`src/rtl/fill_header_builder.sv`:
```
// fill_header_builder
//   Collects the per-fill metadata (trigger number, fill type, async flag,
//   DDR3 start address, burst count) between fill_start and wfm_done and
//   pushes exactly one 152-bit header word into the fill header FIFO for
//   every accepted fill.
//   Optional feature: define FILL_HDR_TIMESTAMP_EN to build a free-running
//   26-bit cycle counter whose value at fill_start lands in bits [52:27].
//   Without the macro no counter exists and those bits are zero.
module fill_header_builder #(
  parameter int HDR_BURSTS  = 2,
  parameter int TIMEOUT_CYC = 1 << 20
) (
  input  logic         clk,
  input  logic         reset_n,
  input  logic         fill_start,
  input  logic [23:0]  trig_num,
  input  logic [1:0]   fill_type,
  input  logic         async_mode,
  input  logic [22:0]  ddr3_wr_start_addr,
  input  logic         wfm_done,
  input  logic [23:0]  bursts_written,
  input  logic         fill_header_fifo_full,
  output logic         fill_header_fifo_wr_en,
  output logic [151:0] fill_header_fifo_in,
  output logic         busy,
  output logic [15:0]  drop_count
);

  localparam int TW = (TIMEOUT_CYC > 1) ? $clog2(TIMEOUT_CYC) : 1;

  typedef enum logic [1:0] {
    IDLE      = 2'd0,
    ARMED     = 2'd1,
    WAIT_FIFO = 2'd2,
    WRITE     = 2'd3
  } state_t;

  state_t        state_q, state_d;
  logic [TW-1:0] tmo_cnt;
  logic          ovl_flag;

  // Fields captured at fill_start; they only matter once a fill is accepted.
  logic [23:0]   trig_q;
  logic [1:0]    type_q;
  logic          async_q;
  logic [22:0]   addr_q;
  logic [25:0]   ts_q;

  logic          accept;
  logic          drop;
  logic          tmo_hit;
  logic          hdr_load;
  logic          hdr_tmo;
  logic          hdr_ovl;
  logic [23:0]   hdr_bursts;

  // Burst total widened to 25 bits so the carry shows up, then clamped.
  function automatic logic [23:0] sat_total(input logic [23:0] bursts);
    logic [24:0] sum;
    sum = {1'b0, bursts} + 25'(HDR_BURSTS);
    return sum[24] ? 24'hFFFFFF : sum[23:0];
  endfunction

  // Drop counter sticks at all-ones instead of wrapping.
  function automatic logic [15:0] sat_inc16(input logic [15:0] v);
    return (v == 16'hFFFF) ? v : v + 16'd1;
  endfunction

  // Assemble the header word; the burst total appears twice so the
  // downstream reader can find it in either 128-bit half.
  function automatic logic [151:0] build_word(
    input logic [23:0] trig,
    input logic [1:0]  ftype,
    input logic        amode,
    input logic [25:0] ts,
    input logic [22:0] addr,
    input logic [23:0] total,
    input logic        tmo,
    input logic        ovl
  );
    logic [151:0] w;
    w           = '0;
    w[23:0]     = trig;
    w[25:24]    = ftype;
    w[26]       = amode;
    w[52:27]    = ts;
    w[75:53]    = addr;
    w[99:76]    = total;
    w[100]      = tmo;
    w[101]      = ovl;
    w[151:128]  = total;
    return w;
  endfunction

  assign accept   = fill_start && (state_q == IDLE);
  assign drop     = fill_start && (state_q != IDLE);
  assign tmo_hit  = (tmo_cnt == TW'(TIMEOUT_CYC - 1));
  assign hdr_load = (state_q == ARMED) && (wfm_done || tmo_hit);
  // wfm_done wins over a simultaneous terminal count.
  assign hdr_tmo  = !wfm_done;
  // A second fill_start coinciding with wfm_done still marks the overlap.
  assign hdr_ovl  = ovl_flag || fill_start;
  assign hdr_bursts = wfm_done ? bursts_written : 24'd0;
  assign busy     = (state_q != IDLE);

`ifdef FILL_HDR_TIMESTAMP_EN
  logic [25:0] ts_cnt;

  // Free-running cycle counter, wraps naturally at 26 bits.
  always_ff @(posedge clk or negedge reset_n) begin
    if (!reset_n) begin
      ts_cnt <= '0;
    end else begin
      ts_cnt <= ts_cnt + 26'd1;
    end
  end

  // Snapshot the timestamp together with the other fill fields.
  always_ff @(posedge clk) begin
    if (accept) begin
      ts_q <= ts_cnt;
    end
  end
`else
  assign ts_q = '0;
`endif

  // Capture the fill descriptor when a fill is accepted in IDLE.
  always_ff @(posedge clk) begin
    if (accept) begin
      trig_q  <= trig_num;
      type_q  <= fill_type;
      async_q <= async_mode;
      addr_q  <= ddr3_wr_start_addr;
    end
  end

  // Next-state logic for the fill sequencer.
  always_comb begin
    state_d = state_q;
    case (state_q)
      IDLE:      if (fill_start)             state_d = ARMED;
      ARMED:     if (wfm_done || tmo_hit)    state_d = WAIT_FIFO;
      WAIT_FIFO: if (!fill_header_fifo_full) state_d = WRITE;
      WRITE:                                 state_d = IDLE;
      default:                               state_d = IDLE;
    endcase
  end

  // State register, timeout/overlap tracking, drop counter and header output.
  always_ff @(posedge clk or negedge reset_n) begin
    if (!reset_n) begin
      state_q                <= IDLE;
      tmo_cnt                <= '0;
      ovl_flag               <= 1'b0;
      drop_count             <= '0;
      fill_header_fifo_wr_en <= 1'b0;
      fill_header_fifo_in    <= '0;
    end else begin
      state_q                <= state_d;
      // wr_en mirrors the WRITE state one-for-one, registered.
      fill_header_fifo_wr_en <= (state_q == WAIT_FIFO) && !fill_header_fifo_full;
      if (drop) begin
        drop_count <= sat_inc16(drop_count);
      end
      if (accept) begin
        tmo_cnt  <= '0;
        ovl_flag <= 1'b0;
      end else if (state_q == ARMED) begin
        tmo_cnt <= tmo_cnt + 1'b1;
        if (fill_start) begin
          ovl_flag <= 1'b1;
        end
        // Header is frozen here and held through WAIT_FIFO and WRITE.
        if (hdr_load) begin
          fill_header_fifo_in <= build_word(trig_q, type_q, async_q, ts_q, addr_q,
                                            sat_total(hdr_bursts), hdr_tmo, hdr_ovl);
        end
      end
    end
  end

endmodule

```
`config.mk`:
```
export PLATFORM = ihp-sg13g2
export DESIGN_NAME = fill_header_builder
export DESIGN_NICKNAME = d
export VERILOG_FILES = /design/src/rtl/fill_header_builder.sv
export SDC_FILE = /design/constraint.sdc
export NUM_CORES = 1
export LEC_CHECK = 0
export ABC_AREA = 1
export BUFFER_PORTS_ARGS = -buffer_cell sg13g2_buf_4
export CORE_ASPECT_RATIO = 0.75
export CORE_MARGIN = 20
export CORE_UTILIZATION = 52
export CTS_CLUSTER_SIZE = 4
export DETAILED_ROUTE_END_ITERATION = 16
export PLACE_DENSITY = 0.81
export REMOVE_ABC_BUFFERS = 1
export SLEW_MARGIN = 20
export SYNTH_ARGS = -nofsm -noshare
export SYNTH_HDL_FRONTEND = slang
export SYNTH_SLANG_ARGS = --single-unit
```
`constraint.sdc`:
```
create_clock -name clk -period 2.6 [get_ports clk]
set_input_delay 0.26 -clock clk [delete_from_list [all_inputs] [get_ports clk]]
set_output_delay 0.26 -clock clk [all_outputs]
set_load 0.01 [all_outputs]
```
==> reports/qor.yml, run 1 <==
outcome:
  status: "complete, but fails checks"
  violations: "max-fanout violations"
timing:
  rsz0062_at_grt: "false"
  fmax_ghz: 0.444
  worst_pin_slew_ns: 0.325
  final.min_clock_period_ns: 2.25
  min_period_over_period: 0.865
  finalSetupTns_ns: 0
  final_hold_viol_count: 0
  fin_hold_ws_ns: 0.0309
  drv_fanout: 1
  slew_headroom: 0.870
  fin_skew_ns: 0.00818
  finalSetupViolations: 0
  drv_slew: 0
layout:
  mostFrequentLayoutCell: "buf_4"
  nNetsFinal: 1153
  register_area_um2: 8130
  layout_common_cells: "196 x buf_4, 166 x dfrbpq_1, 103 x nand2_1"
  synthToLayoutAreaGrowth_pct: 34.8
  multi_input_area_um2: 4320
  drive_gt1_frac: 0.273
  n_fill_cell: 1097
  num_antenna_cells: 0
grt:
  grt_antenna_before_repair: 0
  grt_pass1_vias: 6064
  grt_pass1_wl_mm: 43.4
  grt_overflow: 0
  track_usage: 0.0911
  grt_max_degree: 17
power:
  finalPower_w: 0.0104
  p_per_area_nw_per_um2: 567
  vdd_ir_drop_max_mv: 9.18
  cellLeakagePower_nw: 596
drt:
  first_iter_violations: 309
  wl_per_cell_um: 25.8
  dr_wl_metal4_um: 305
  drc_errors: 0
  ant_nets: 0
  wl_metal2_mm: 16.6
  first_pass_iters: 4
  drt_wl_total_mm: 27.8
  vias_per_cell: 5.20
  dr_wl_metal3_mm: 10.9
  routed-via-count: 5603
setup_path:
  worstPathCellList: "buf_4, nand2_2, nor3_2, nand4_1, nor3_2, nand4_1, nor3_2, nand4_1, nor3_2, nand3_1, nand2_2, buf_1, nor2_1, nor2_1"
  arrival_ns: 2.49
  cp.required_ns: 2.84
  cp_max_fo: 8
  critical_path_class: "primary input to flip-flop"
  cpMaxStageDelayCell: "nand4_1"
  start_kind: "primary input"
  crit_buf_inv: 2
  critPathMaxStageDelay_ns: 0.27
  critPathTopFamily: "simple AND/OR/NAND/NOR gates"
  critPathMostFrequentCell: "nor3_2"
  cp-end-kind: "flip-flop"
cts:
  cts_setup_buffers: 0
  cts_resized: 0
  cts_max_level: 5
  cts.sinks: 166
  cts.root.buffer_cell: "buf_8"
  clkLatencyLatePin_ns: 0.36
  clk_pin_slew_ns: 0.02
  hold_buffers: 0
  cts_buffers: 49
  clock_path_buffers: 3
  cts_tree: "done"
yosys:
  synth_xor_area_frac: 0.0160
  yosysUniqueCellTypes: 29
  synth-simple-area-share: 0.172
  synth_seq_cells: 166
  syn_inst: 772
  synth_mux_area_frac: 0.0718
  netlist_area_um2: 13600
  syn_avg_cell_area_um2: 17.7
  synth_comb_area_leader: "simple AND/OR/NAND/NOR gates"
  synth_seq_area_share: 0.596
  synth_compound_area_frac: 0.0568
  yosys_warnings: 1
die:
  die_w_um: 227
  core_um2: 25400
  tapCellCount: 0
  die_y_um: 180
  die_area_um2: 40900
  row_count: 36
  io_pins: 249
  initial_utilization: 0.537
placed_design:
  place.gp.congestion: 0.557
  dpl.hpwl_mm: 22.2
  numPortBuffers: 196
hold_path:
  hold_path_class: "primary input to flip-flop"
run:
  cap_violations: 0
cell usage after synthesis:
master	count	area (µm²)
inv_2	1	7.26
buf_8	2	47.2
nand2_1	103	748
nor3_2	4	65.3
tiehi	1	7.26
nand2_2	3	32.7
nand3_1	9	81.6
buf_1	100	726
xor2_1	5	72.6
nor2b_1	14	127
nor2_1	68	494
nor3_1	21	191
a21oi_1	22	200
and4_1	2	29.0
a21o_1	2	25.4
nor4_1	1	10.9
and3_1	1	12.7
inv_1	71	386
dfrbpq_1	166	8130
nand4_1	9	98.0
nor2b_2	9	114
and2_1	1	9.07
nor2_2	31	337
tielo	1	7.26
xnor2_1	10	145
a22oi_1	3	32.5
o21ai_1	57	517
inv_4	1	10.9
mux2_1	54	980
final cells by class:
class | instances | area share
clock inverter | 6 | 0.00178
inverter | 73 | 0.0220
tie | 102 | 0.0402
clock buffer | 49 | 0.0818
timing repair buffer | 253 | 0.177
multi-input combinational | 429 | 0.235
sequential | 166 | 0.442
registers in the layout (all words and copies together), names as in the netlist:
signal and count:
type_q 2, ovl_flag 1, trig_q 24, addr_q 23, state_q 2, fill_header_fifo_in 76, async_q 1, drop_count 16
tmo_cnt 20, fill_header_fifo_wr_en 1
worst register-to-register path: cells and delay by family (launching register included):
kind / cells / stage delay (ns)
simple gates: 19 / 1.92
flops: 1 / 0.21
layer usage:
metal / vias up / global-route usage / share of wire
Metal1: 3053 / - / -
Metal2: 2486 / 0.244 / 0.60
Metal3: 64 / 0.132 / 0.39
Metal4: 0 / 0.000531 / 0.011
Metal5: - / 0 / 0
path summary, 6_finish.rpt:
path / end / slack, ns / cells after the start / from
max in group asynchronous: fill_header_fifo_in[10]$_DFFE_PN0P_ / 1.73 / 4 / reset_n
min reg2reg: fill_header_fifo_in[69]$_DFFE_PN0P_ / 0.29 / 2 / fill_header_fifo_in[69]$_DFFE_PN0P_
max reg2reg: tmo_cnt[19]$_DFFE_PN0P_ / 0.38 / 19 / tmo_cnt[0]$_DFFE_PN0P_
max: fill_header_fifo_in[132]$_DFFE_PN0P_ / 0.35 / 14 / wfm_done
min: fill_header_fifo_wr_en$_DFF_PN0_ / 0.03 / 2 / fill_header_fifo_full
min in group asynchronous: drop_count[10]$_DFFE_PN0P_ / 0.10 / 1 / reset_n
metrics by stage:
step | setup slack [ns] | cells | utilization | instance area, µm²
4_1_cts | 0.392 | 1078 | 0.724 | 18400
2_1_floorplan | -0.941 | 770 | - | 13600
3_5_place_dp | 0.0317 | 1023 | 0.663 | 16900
3_3_place_gp | 0.200 | 1023 | 0.663 | 16900
5_1_grt | 0.0935 | 1078 | 0.724 | 18400
6_report | 0.350 | 1078 | 0.724 | 18400
power by group:
part | switching, W | internal [W]
combinational | 0.00110 | 0.00139
sequential | 0.000401 | 0.00490
clock | 0.000818 | 0.00183
total | 0.00232 | 0.00811
cells by family after synthesis:
family                 after synthesis
other                                2
AND/OR/NAND/NOR                    276
buffers and inverters              175
flip-flops                         166
XOR/XNOR                            15
multiplexers                        54
AO/OA/AOI/OAI                       84
Note: power is estimated with default switching activity, not from simulation.
==> run 2: changes to the inputs <==
--- a/config.mk
+++ b/config.mk
@@ -12,6 +12,7 @@
 export CORE_UTILIZATION = 52
 export CTS_CLUSTER_SIZE = 4
 export DETAILED_ROUTE_END_ITERATION = 16
+export GPL_TIMING_DRIVEN = 0
 export PLACE_DENSITY = 0.81
 export REMOVE_ABC_BUFFERS = 1
 export SLEW_MARGIN = 20
==> reports/qor.yml, run 2 (synthesis results as in run 1) <==
cts:
  cts_max_level: 5
  hold_buffers: 0
  cts_buffers: 49
  cts.sinks: 166
  cts.root.buffer_cell: "buf_8"
  cts_tree: "done"
  clock_path_buffers: 3
  clk_pin_slew_ns: 0.03
  clkLatencyLatePin_ns: 0.36
setup_path:
  cp-end-kind: "flip-flop"
  cp_max_fo: 8
  setup.worst_path.end: "fill_header_fifo_in[142]$_DFFE_PN0P_"
  r2r_end: "tmo_cnt[19]$_DFFE_PN0P_"
  regToRegSetupSlack_ns: 0.35
  reg2reg_depth: 19
  critical_path_class: "primary input to flip-flop"
  crit_path_start: "wfm_done"
  r2r_start: "state_q[0]$_DFFE_PN0P_"
  arrival_ns: 2.69
  cp.required_ns: 2.84
  start_kind: "primary input"
grt:
  grt_max_degree: 17
  grt_antenna_before_repair: 0
  track_usage: 0.0946
  grt_pass1_wl_mm: 44.4
  grt_pass1_vias: 6072
  grt_overflow: 0
timing:
  worst_pin_slew_ns: 0.272
  slew_headroom: 0.891
  drv_slew: 0
  min_period_over_period: 0.942
  final_hold_viol_count: 0
  final.min_clock_period_ns: 2.45
  finalSetupViolations: 0
  fmax_ghz: 0.408
  fin_skew_ns: 0.00871
  drv_fanout: 1
placed_design:
  place.gp.congestion: 0.555
  dpl.hpwl_mm: 23.4
  place_area_um2: 16900
  numPortBuffers: 196
layout:
  drive_gt1_frac: 0.274
  mostFrequentLayoutCell: "buf_4"
  postLayoutCoreUtil: 0.727
  synthToLayoutAreaGrowth_pct: 35.3
  largest_reg_flops: 76
  layout_common_cells: "197 x buf_4, 166 x dfrbpq_1, 103 x nand2_1"
  finalInstanceArea_um2: 18500
  reg_top3: "fill_header_fifo_in x76, trig_q x24, addr_q x23"
  nNetsFinal: 1161
  num_antenna_cells: 0
  largest-register: "fill_header_fifo_in"
die:
  tapCellCount: 0
  core_um2: 25400
  die_area_um2: 40900
  die_w_um: 227
  io_pins: 249
  row_count: 36
  die_y_um: 180
  initial_utilization: 0.537
power:
  p_per_area_nw_per_um2: 567
  cellLeakagePower_nw: 595
  pwr-share-comb: 0.241
  p_sw_w: 0.00235
  p_clk_frac: 0.254
  intPower_w: 0.00812
  vdd_ir_drop_max_mv: 8.04
  p_sw_frac: 0.225
  seq_power_share: 0.505
run:
  cap_violations: 0
drt:
  wl_metal2_mm: 17.4
  dr_wl_metal4_um: 332
  wl_per_cell_um: 27.0
  first_iter_violations: 273
  routed-via-count: 5671
  first_pass_iters: 4
  ant_nets: 0
  drt_wl_total_mm: 29.3
  drc_errors: 0
  vias_per_cell: 5.22
  dr_wl_metal3_mm: 11.6
hold_path:
  hold_path_class: "primary input to flip-flop"
outcome:
  violations: "max-fanout violations"
  status: "complete, but fails checks"
[run 2: cell count changes in the layout (fill, tap and decap cells not counted), sizes merged]
cell / change
buf: +8
[run 2: final cells by class]
class / instances / area, µm²
flip-flops and latches: 166 / 8130
fillers: 1079 / 6940
multi-input cells: 429 / 4320
repair buffers: 261 / 3330
clock buffers: 49 / 1500
tie cells: 102 / 740
inverters: 73 / 405
clock inverters: 6 / 32.7
[run 2: power groups by stage]
stage               Sequential [W]  Combinational (W)  Clock (W)
floorplan                  0.00536            0.00112          0
global placement           0.00529            0.00260          0
detailed placement         0.00531            0.00255          0
CTS                        0.00530            0.00257    0.00268
global route               0.00537            0.00277    0.00280
finish                     0.00529            0.00253    0.00266
[run 2: worst min path at each step]
stage	start	to	slack, ns	cells after the start
floorplan	tmo_cnt[2]$_DFFE_PN0P_	tmo_cnt[2]$_DFFE_PN0P_	0.26	2
global placement	tmo_cnt[2]$_DFFE_PN0P_	tmo_cnt[2]$_DFFE_PN0P_	0.27	2
detailed placement	fill_header_fifo_in[8]$_DFFE_PN0P_	fill_header_fifo_in[8]$_DFFE_PN0P_	0.29	2
CTS	fill_header_fifo_full	fill_header_fifo_wr_en$_DFF_PN0_	0.02	2
global route	fill_header_fifo_full	fill_header_fifo_wr_en$_DFF_PN0_	0.009	2
finish	fill_header_fifo_full	fill_header_fifo_wr_en$_DFF_PN0_	0.04	2
[run 2: layer usage]
layer   GRT usage  vias up  part of all wire
Metal5          0        -                 0
Metal4          0        0             0.011
Metal3      0.139       67              0.40
Metal2      0.252     2543              0.59
Metal1          -     3061                 -
[run 2: per-stage QoR]
step                setup WS, ns  hold slack [ns]  power, W  instances  setup TNS [ns]
floorplan                 -0.941            0.262   0.00648        770          -37.33
global placement           -2.39            0.272   0.00789        966         -178.28
detailed placement        -0.390            0.288   0.00787       1028           -7.59
CTS                     0.000614           0.0191    0.0105       1083               0
global route            -0.00721          0.00934    0.0109       1086         -0.0141
finish                     0.150           0.0362    0.0105       1086               0
[run 2: worst max-delay path: stages]
cell and delay [ns]:
buf_4 0.07, buf_1 0.19, nand2_2 0.13, nor3_2 0.15, nand4_1 0.15, buf_4 0.12, nor3_2 0.18, nand4_1 0.15
buf_2 0.13, nor3_2 0.12, nand4_1 0.23, nor3_2 0.20, nand3_1 0.13, nand2_2 0.05, buf_1 0.13, buf_1 0.20
nor2_2 0.07, nor2_2 0.05
[run 2: what timing repair did]
item | in CTS | in global routing
setup endpoints to repair | 0 | 21
hold endpoints to repair | 0 | 0
setup buffers | 0 | 3
resized for setup | 0 | 2
==> run 3: changes to the inputs <==
--- a/config.mk
+++ b/config.mk
@@ -15,6 +15,7 @@
 export GPL_TIMING_DRIVEN = 0
 export PLACE_DENSITY = 0.81
 export REMOVE_ABC_BUFFERS = 1
+export SETUP_SLACK_MARGIN = 0.5
 export SLEW_MARGIN = 20
 export SYNTH_ARGS = -nofsm -noshare
 export SYNTH_HDL_FRONTEND = slang
==> reports/qor.yml, run 3 (synthesis results as in run 1) <==
die:
  die_y_um: 180
  die_area_um2: 40900
  core_um2: 25400
  io_pins: 249
  row_count: 36
  tapCellCount: 0
  die_w_um: 227
  initial_utilization: 0.537
drt:
  wl_metal2_mm: 17.8
  vias_per_cell: 5.20
  wl_per_cell_um: 26.9
  first_pass_iters: 4
  drc_errors: 0
  first_iter_violations: 312
  ant_nets: 0
  dr_wl_metal3_mm: 11.8
  dr_wl_metal4_um: 415
  drt_wl_total_mm: 29.9
  routed-via-count: 5786
hold_path:
  min_path_cells: 2
  hold_path_class: "primary input to flip-flop"
timing:
  fmax_ghz: 0.510
  worst_pin_slew_ns: 0.272
  slew_headroom: 0.891
  drv_fanout: 1
  fin_hold_ws_ns: 0.0353
  final.min_clock_period_ns: 1.96
  fin_skew_ns: 0.00936
  drv_slew: 0
  finalSetupViolations: 0
  min_period_over_period: 0.754
  rsz0062_at_grt: "false"
  final_hold_viol_count: 0
layout:
  drive_gt1_frac: 0.291
  layout_common_cells: "197 x buf_4, 166 x dfrbpq_1, 99 x nand2_1"
  reg_top3: "fill_header_fifo_in x76, trig_q x24, addr_q x23"
  synthToLayoutAreaGrowth_pct: 37.9
  num_antenna_cells: 0
  nNetsFinal: 1187
  largest_reg_flops: 76
  mostFrequentLayoutCell: "buf_4"
  n_fill_cell: 1043
  finalNonFillerCells: 1112
  largest-register: "fill_header_fifo_in"
grt:
  grt_pass1_vias: 6160
  track_usage: 0.0957
  grt_overflow: 0
  grt_antenna_before_repair: 0
  grt_pass1_wl_mm: 45.0
  grt_max_degree: 17
placed_design:
  dpl.hpwl_mm: 23.4
  numPortBuffers: 196
  dp_cells: 1028
  place.gp.congestion: 0.555
power:
  cellLeakagePower_nw: 581
  p_per_area_nw_per_um2: 560
  vdd_ir_drop_max_mv: 8.02
setup_path:
  cp.required_ns: 2.84
  cp_max_fo: 5
  critical_path_class: "primary input to flip-flop"
  cp-end-kind: "flip-flop"
  arrival_ns: 2.20
  start_kind: "primary input"
  reg2reg_depth: 19
outcome:
  status: "complete, but fails checks"
  violations: "max-fanout violations"
cts:
  cts_buffers: 49
  cts.sinks: 166
  hold_buffers: 0
  clkLatencyLatePin_ns: 0.36
  cts_tree: "done"
  cts_max_level: 5
  cts.root.buffer_cell: "buf_8"
  clk_pin_slew_ns: 0.03
  clock_path_buffers: 3
run:
  cap_violations: 0
[run 3: cell count changes in the layout (fill, tap and decap cells not counted)]
| cell | previous run | this run |
|---|---|---|
| a21oi_1 | 22 | 21 |
| a21oi_2 | 0 | 1 |
| buf_1 | 61 | 79 |
| buf_16 | 16 | 17 |
| buf_2 | 3 | 7 |
| buf_8 | 33 | 36 |
| nand2_1 | 103 | 99 |
| nand2_2 | 3 | 7 |
| nor2_1 | 68 | 59 |
| nor2_2 | 31 | 40 |
| nor2b_1 | 14 | 10 |
| nor2b_2 | 9 | 13 |
[run 3: what timing repair did]
| item | CTS | global route |
|---|---|---|
| setup buffers | 18 | 11 |
| resized for setup | 15 | 24 |
| pin swaps | 5 | 10 |
| endpoints found under the setup margin | 29 | 41 |
[run 3: per-stage QoR]
stage	total power, W	worst slack, ns	utilization	TNS, ns	cell area, µm²
floorplan	0.00648	-0.941	-	-37.33	13600
global placement	0.00789	-2.39	0.647	-178.28	16400
detailed placement	0.00787	-0.390	0.665	-7.59	16900
CTS	0.0106	0.510	0.732	0	18600
global route	0.0110	0.461	0.741	0	18800
finish	0.0105	0.640	0.741	0	18800
[run 3: power by group]
group          switching (W)  total [W]  internal [W]
Sequential          0.000399    0.00529       0.00489
Clock               0.000835    0.00266       0.00183
Combinational        0.00114    0.00257       0.00143
Total                0.00238     0.0105       0.00815
[run 3: final cells by class]
type | instances | area [µm²] | area share
flip-flops and latches | 166 | 8130 | 0.432
multi-input cells | 429 | 4390 | 0.233
repair buffers | 287 | 3610 | 0.192
clock buffers | 49 | 1500 | 0.0799
tie cells | 102 | 740 | 0.0393
inverters | 73 | 405 | 0.0215
clock inverters | 6 | 32.7 | 0.00174
[run 3: worst max-delay path, stage by stage]
cell     delay [ns]
buf_8          0.06
buf_16         0.07
nand2_2        0.07
nor3_2         0.13
nand4_1        0.10
buf_2          0.12
nor3_2         0.12
nand4_1        0.16
buf_1          0.10
buf_1          0.06
buf_1          0.07
buf_1          0.06
buf_1          0.06
buf_1          0.06
buf_1          0.06
buf_1          0.06
buf_1          0.07
buf_1          0.07
buf_1          0.06
buf_2          0.08
nor2_2         0.07
xnor2_1        0.12
nor2_2         0.05
nor2_2         0.04
[run 3: path summary, 6_finish.rpt]
kind | slack [ns] | start | endpoint
max | 0.64 | wfm_done | fill_header_fifo_in[142]$_DFFE_PN0P_
min | 0.04 | fill_header_fifo_full | fill_header_fifo_wr_en$_DFF_PN0_
max reg2reg | 0.66 | state_q[0]$_DFFE_PN0P_ | tmo_cnt[19]$_DFFE_PN0P_
min reg2reg | 0.29 | fill_header_fifo_in[11]$_DFFE_PN0P_ | fill_header_fifo_in[11]$_DFFE_PN0P_
max in group asynchronous | 1.68 | reset_n | fill_header_fifo_in[20]$_DFFE_PN0P_
min in group asynchronous | 0.24 | reset_n | tmo_cnt[7]$_DFFE_PN0P_
[run 3: per-layer routing]
metal   track usage  part of all wire  vias up
Metal1            -                 -     3110
Metal2        0.255              0.59     2600
Metal3        0.140              0.39       76
Metal4     0.000425             0.014        0
Metal5            0                 0        -
